File: config.mk
export PLATFORM = ihp-sg13g2
export DESIGN_NAME = pipeline_hazard_control
export DESIGN_NICKNAME = d
export VERILOG_FILES = /design/src/rtl/pipeline_hazard_control.sv
export SDC_FILE = /design/constraint.sdc
export NUM_CORES = 1
export LEC_CHECK = 0
export BUFFER_PORTS_ARGS = -buffer_cell sg13g2_buf_4
export CORE_AREA = 17 17 80 83
export DETAILED_ROUTE_END_ITERATION = 8
export DIE_AREA = 0 0 97 100
export SETUP_SLACK_MARGIN = 0.4
export SLEW_MARGIN = 40
export SYNTH_ARGS = -nofsm -noshare
export SYNTH_HDL_FRONTEND = slang
export SYNTH_SLANG_ARGS = --single-unit
File: constraint.sdc
create_clock -name clock -period 1.8 [get_ports clock]
set_input_delay 0.18 -clock clock [delete_from_list [all_inputs] [get_ports clock]]
set_output_delay 0.18 -clock clock [all_outputs]
set_load 0.05 [all_outputs]
File: src/rtl/pipeline_hazard_control.sv
// Backward hazard control for the five-stage pipeline: load-use stalls, multi-cycle
// taken-branch flushes and data-memory-busy freezes. Optional counters: PIPELINE_HAZARD_STALL_COUNTERS_EN.
module pipeline_hazard_control #(
  parameter int REG_ADDR_WIDTH = 5,
  parameter int FLUSH_CYCLES   = 2
) (
  input  logic                      clock,
  input  logic                      reset,
  input  logic [REG_ADDR_WIDTH-1:0] id_rs1,
  input  logic [REG_ADDR_WIDTH-1:0] id_rs2,
  input  logic                      id_uses_rs1,
  input  logic                      id_uses_rs2,
  input  logic [REG_ADDR_WIDTH-1:0] ex_rd,
  input  logic                      ex_mem_read,
  input  logic                      ex_reg_write,
  input  logic                      branch_taken,
  input  logic                      mem_busy,
  output logic                      pc_hold,
  output logic                      if_id_hold,
  output logic                      id_ex_hold,
  output logic                      ex_mem_hold,
  output logic                      id_ex_bubble,
  output logic                      mem_wb_bubble,
  output logic                      if_id_flush,
  output logic                      id_ex_flush,
  output logic                      flushing,
  output logic [31:0]               stall_count,
  output logic [31:0]               flush_count,
  output logic                      fsm_state
);

  typedef enum logic {
    RUN   = 1'b0,
    FLUSH = 1'b1
  } state_t;

  // Counter must hold FLUSH_CYCLES-1; keep at least one bit when FLUSH_CYCLES is 1 or 2.
  localparam int CW = (FLUSH_CYCLES > 2) ? $clog2(FLUSH_CYCLES) : 1;
  localparam logic [CW-1:0] CNT_LOAD = CW'(FLUSH_CYCLES - 1);
  localparam logic [CW-1:0] CNT_ONE  = CW'(1);

  state_t        state, state_next;
  logic [CW-1:0] cnt, cnt_next;
  logic          load_use;
  logic          branch_accept;

  assign load_use = ex_mem_read & ex_reg_write & (ex_rd != '0) &
                    ((id_uses_rs1 & (id_rs1 == ex_rd)) |
                     (id_uses_rs2 & (id_rs2 == ex_rd)));

  always_ff @(posedge clock) begin
    if (reset) begin
      state <= RUN;
      cnt   <= '0;
    end else begin
      state <= state_next;
      cnt   <= cnt_next;
    end
  end

  always_comb begin
    state_next    = state;
    cnt_next      = cnt;
    branch_accept = 1'b0;
    pc_hold       = 1'b0;
    if_id_hold    = 1'b0;
    id_ex_hold    = 1'b0;
    ex_mem_hold   = 1'b0;
    id_ex_bubble  = 1'b0;
    mem_wb_bubble = 1'b0;
    if_id_flush   = 1'b0;
    id_ex_flush   = 1'b0;
    flushing      = 1'b0;
    if (!reset) begin
      if (mem_busy) begin
        // Whole front of the pipe waits; EX re-presents branch/load-use once released.
        pc_hold       = 1'b1;
        if_id_hold    = 1'b1;
        id_ex_hold    = 1'b1;
        ex_mem_hold   = 1'b1;
        mem_wb_bubble = 1'b1;
        flushing      = (state == FLUSH);
      end else begin
        unique case (state)
          RUN: begin
            if (branch_taken) begin
              if_id_flush   = 1'b1;
              id_ex_flush   = 1'b1;
              branch_accept = 1'b1;
              if (FLUSH_CYCLES > 1) begin
                state_next = FLUSH;
                cnt_next   = CNT_LOAD;
              end
            end else if (load_use) begin
              pc_hold      = 1'b1;
              if_id_hold   = 1'b1;
              id_ex_bubble = 1'b1;
            end
          end
          FLUSH: begin
            if_id_flush = 1'b1;
            id_ex_flush = 1'b1;
            flushing    = 1'b1;
            cnt_next    = cnt - CNT_ONE;
            if (cnt <= CNT_ONE) begin
              state_next = RUN;
              cnt_next   = '0;
            end
          end
          default: begin
            state_next = RUN;
            cnt_next   = '0;
          end
        endcase
      end
    end
  end

  assign fsm_state = (state == FLUSH) & ~reset;

`ifdef PIPELINE_HAZARD_STALL_COUNTERS_EN
  logic [31:0] stall_q, flush_q;

  always_ff @(posedge clock) begin
    if (reset) begin
      stall_q <= '0;
      flush_q <= '0;
    end else begin
      if (pc_hold)       stall_q <= stall_q + 32'd1;
      if (branch_accept) flush_q <= flush_q + 32'd1;
    end
  end

  assign stall_count = reset ? 32'd0 : stall_q;
  assign flush_count = reset ? 32'd0 : flush_q;
`else
  assign stall_count = 32'd0;
  assign flush_count = 32'd0;
`endif

endmodule
==> metrics.yaml <==
fin_ws_ns: 0.6713
critPathArrivalTime_ns: 0.95
pg_comb_w: 0.000215
dr_total_vias: 414
path_clk_slew_ns: 0
fmax_mhz: 886.0
synth-seq-cells: 1
yosys.area.top_type_share_pct: 54.98
leakage_nw: 157.9
synth_warnings: 1
multi_input_area_um2: 335.7
core_area_um2: 3774
crit_top_cell: "buf_4"
drt_wl_total_um: 3065
grt_max_degree: 6
syn_inst: 102
p_comb_share_pct: 86.9
hold_buffers: 0
intPower_w: 0.00007543
yosysTopAreaCell: "buf_1"
grt_pass1_vias: 490
ios: 97
skew_ns: 0
drt-initial-drc-count: 17
final_common_cell: "tielo"
grt_pass1_wl_um: 4111
max_slew_margin_pct: 92.35
hold_violations: 0
placed_cells: 128
yosysSeqAreaShare_pct: 5.379
drc: 0
dieWidth_um: 97
top_register: "state"
nWellTaps: 0
postRouteAntennaNets: 0
most-common-layout-cells: "tielo (64), buf_4 (32), xor2_1 (8), nor3_1 (3)"
rows: 16
hold_end: "state"
placed_area_um2: 1332
syn_area_per_cell_um2: 8.930
r2r_slack_ns: 1.28
initial_core_util_pct: 24.13
worstMarginPinSlew_ns: 0.1919
rsz0062_at_grt: "false"
min-delay-start: "state"
firstDrtPassIters: 2
hold_path_depth: 2
final.fill_count: 259
ff_latch_area_um2: 48.99
critical_path.startpoint_type: "primary input"
largest_register_ff_count: 1
status: "completed"
pre_cts_slack_ns: 0.6654
io_buffer_count: 32
routedWlPerCell_um: 23.95
cts_setup_buffers: 0
hold_path_class: "reg2reg"
drv_slew: 0
area_growth_pct: 46.22
crit_type: "in2out"
final_nets: 153
reg_top3: "state: 1 flops"
crit_slowest_cell: "buf_4"
seq_cell_power_w: 0.0000324
drive_gt1_share_pct: 26.56
cpPeakStageDelay_ns: 0.18
viasPerCell: 3.234
die-area_um2: 9700
globalRouteTotalUtil_pct: 4.034
finalCriticalPeriod_ns: 1.129
finalSetupTns_ns: 0
path_cells: "buf_4, xor2_1, nor4_2, a22oi_1, o21ai_1, buf_4"
synthTopCellsByArea: "buf_1 (55%), xor2_1 (13%), dfrbpq_1 (5.4%)"
cts_resized: 0
synthDistinctLibCells: 18
antenna_found_initial: 0
peakVddDrop_v: 0.0004593
stdcell_area_um2: 1332
syn_area_um2: 910.8
drv_fanout: 0
fin_total_pwr_w: 0.0002478
switchingPower_w: 0.0001722
p_sw_share_pct: 69.50
crit_buf_inv: 2
insertion_delay_ns: 0
p_per_area_nw_per_um2: 186.1
period_share_pct: 62.71
reg2regPathDepth: 3
required_ns: 1.62
power_leader: "combinational cells"
diodes: 0
timing.rr.start: "state"
die_height_um: 100
fin_cells: 128
grt-ovfl-total: 0
r2r-end: "state"
cp-end-kind: "primary output"
max-cap-violations: 0
cp_top_family: "compound AO/OA/AOI/OAI gates"
finalSetupViolations: 0
routabilityCongestion: 0.5633
seqPwrFrac_pct: 13.1
critPathMaxFanout: 3
-- layout make-up --
type	count	share of cell area, %
Multi-Input combinational cell	28	25.20
Tie cell	65	35.42
Inverter	2	0.8174
Timing Repair Buffer	32	34.88
Sequential cell	1	3.678
-- worst max path at each step --
| stage | slack (ns) | startpoint | endpoint | depth (start not counted) |
|---|---|---|---|---|
| global placement | 0.68 | ex_rd[4] | if_id_hold | 6 |
| finish | 0.67 | ex_rd[2] | pc_hold | 6 |
| CTS | 0.66 | ex_rd[2] | if_id_hold | 6 |
| global route | 0.61 | ex_rd[2] | if_id_hold | 6 |
| detailed placement | 0.67 | ex_rd[2] | if_id_hold | 6 |
| floorplan | 0.39 | id_rs2[4] | pc_hold | 5 |
-- metal layers --
layer   vias to the layer above  track usage, %  routed length, µm
Metal2                      175           10.82               1663
Metal5                        -               0                  0
Metal4                        0               0                  7
Metal1                      237               -                  -
Metal3                        2           6.039               1393
-- power by group through the flow --
stage	registers, W	logic, W	clock network, W
floorplan	0.0000322	0.000194	0
global placement	0.0000323	0.000208	0
detailed placement	0.0000324	0.000209	0
CTS	0.0000324	0.000209	0
global route	0.0000325	0.000226	0
-- worst register-to-register path: stages (launching register included) --
cell and delay (ns):
dfrbpq_1 0.18, nor3_1 0.11, a21oi_1 0.05, nor2_1 0.06
-- synthesized netlist by cell type --
master / n
buf_1: 69
xor2_1: 8
nor3_1: 3
and2_1: 2
inv_1: 2
nand2b_1: 2
nor2_1: 2
nor2b_1: 2
nor4_2: 2
xnor2_1: 2
a21oi_1: 1
a22oi_1: 1
dfrbpq_1: 1
nand4_1: 1
nor4_1: 1
o21ai_1: 1
tiehi: 1
tielo: 1
-- stage by stage --
| step | hold slack [ns] | utilization (%) |
|---|---|---|
| final | 0.3273 | 35.29 |
| after floorplan | 0.2359 | - |
| after CTS | 0.3337 | 35.29 |
| after detailed placement | 0.3337 | 35.29 |
| after global placement | 0.3175 | 35.29 |
| after global routing | 0.3450 | 35.29 |
-- cell families (layout without fill, tap and decap cells) --
logic type / count (synthesis) / count (layout) / synth area share [%]
AND/OR/NAND/NOR: 15 / 15 / 17.73
buffers and inverters: 71 / 34 / 56.18
XOR/XNOR: 10 / 10 / 15.94
other: 2 / 65 / 1.594
AO/OA/AOI/OAI: 3 / 3 / 3.183
flip-flops: 1 / 1 / 5.379
Power figures use the tool's default switching activity.
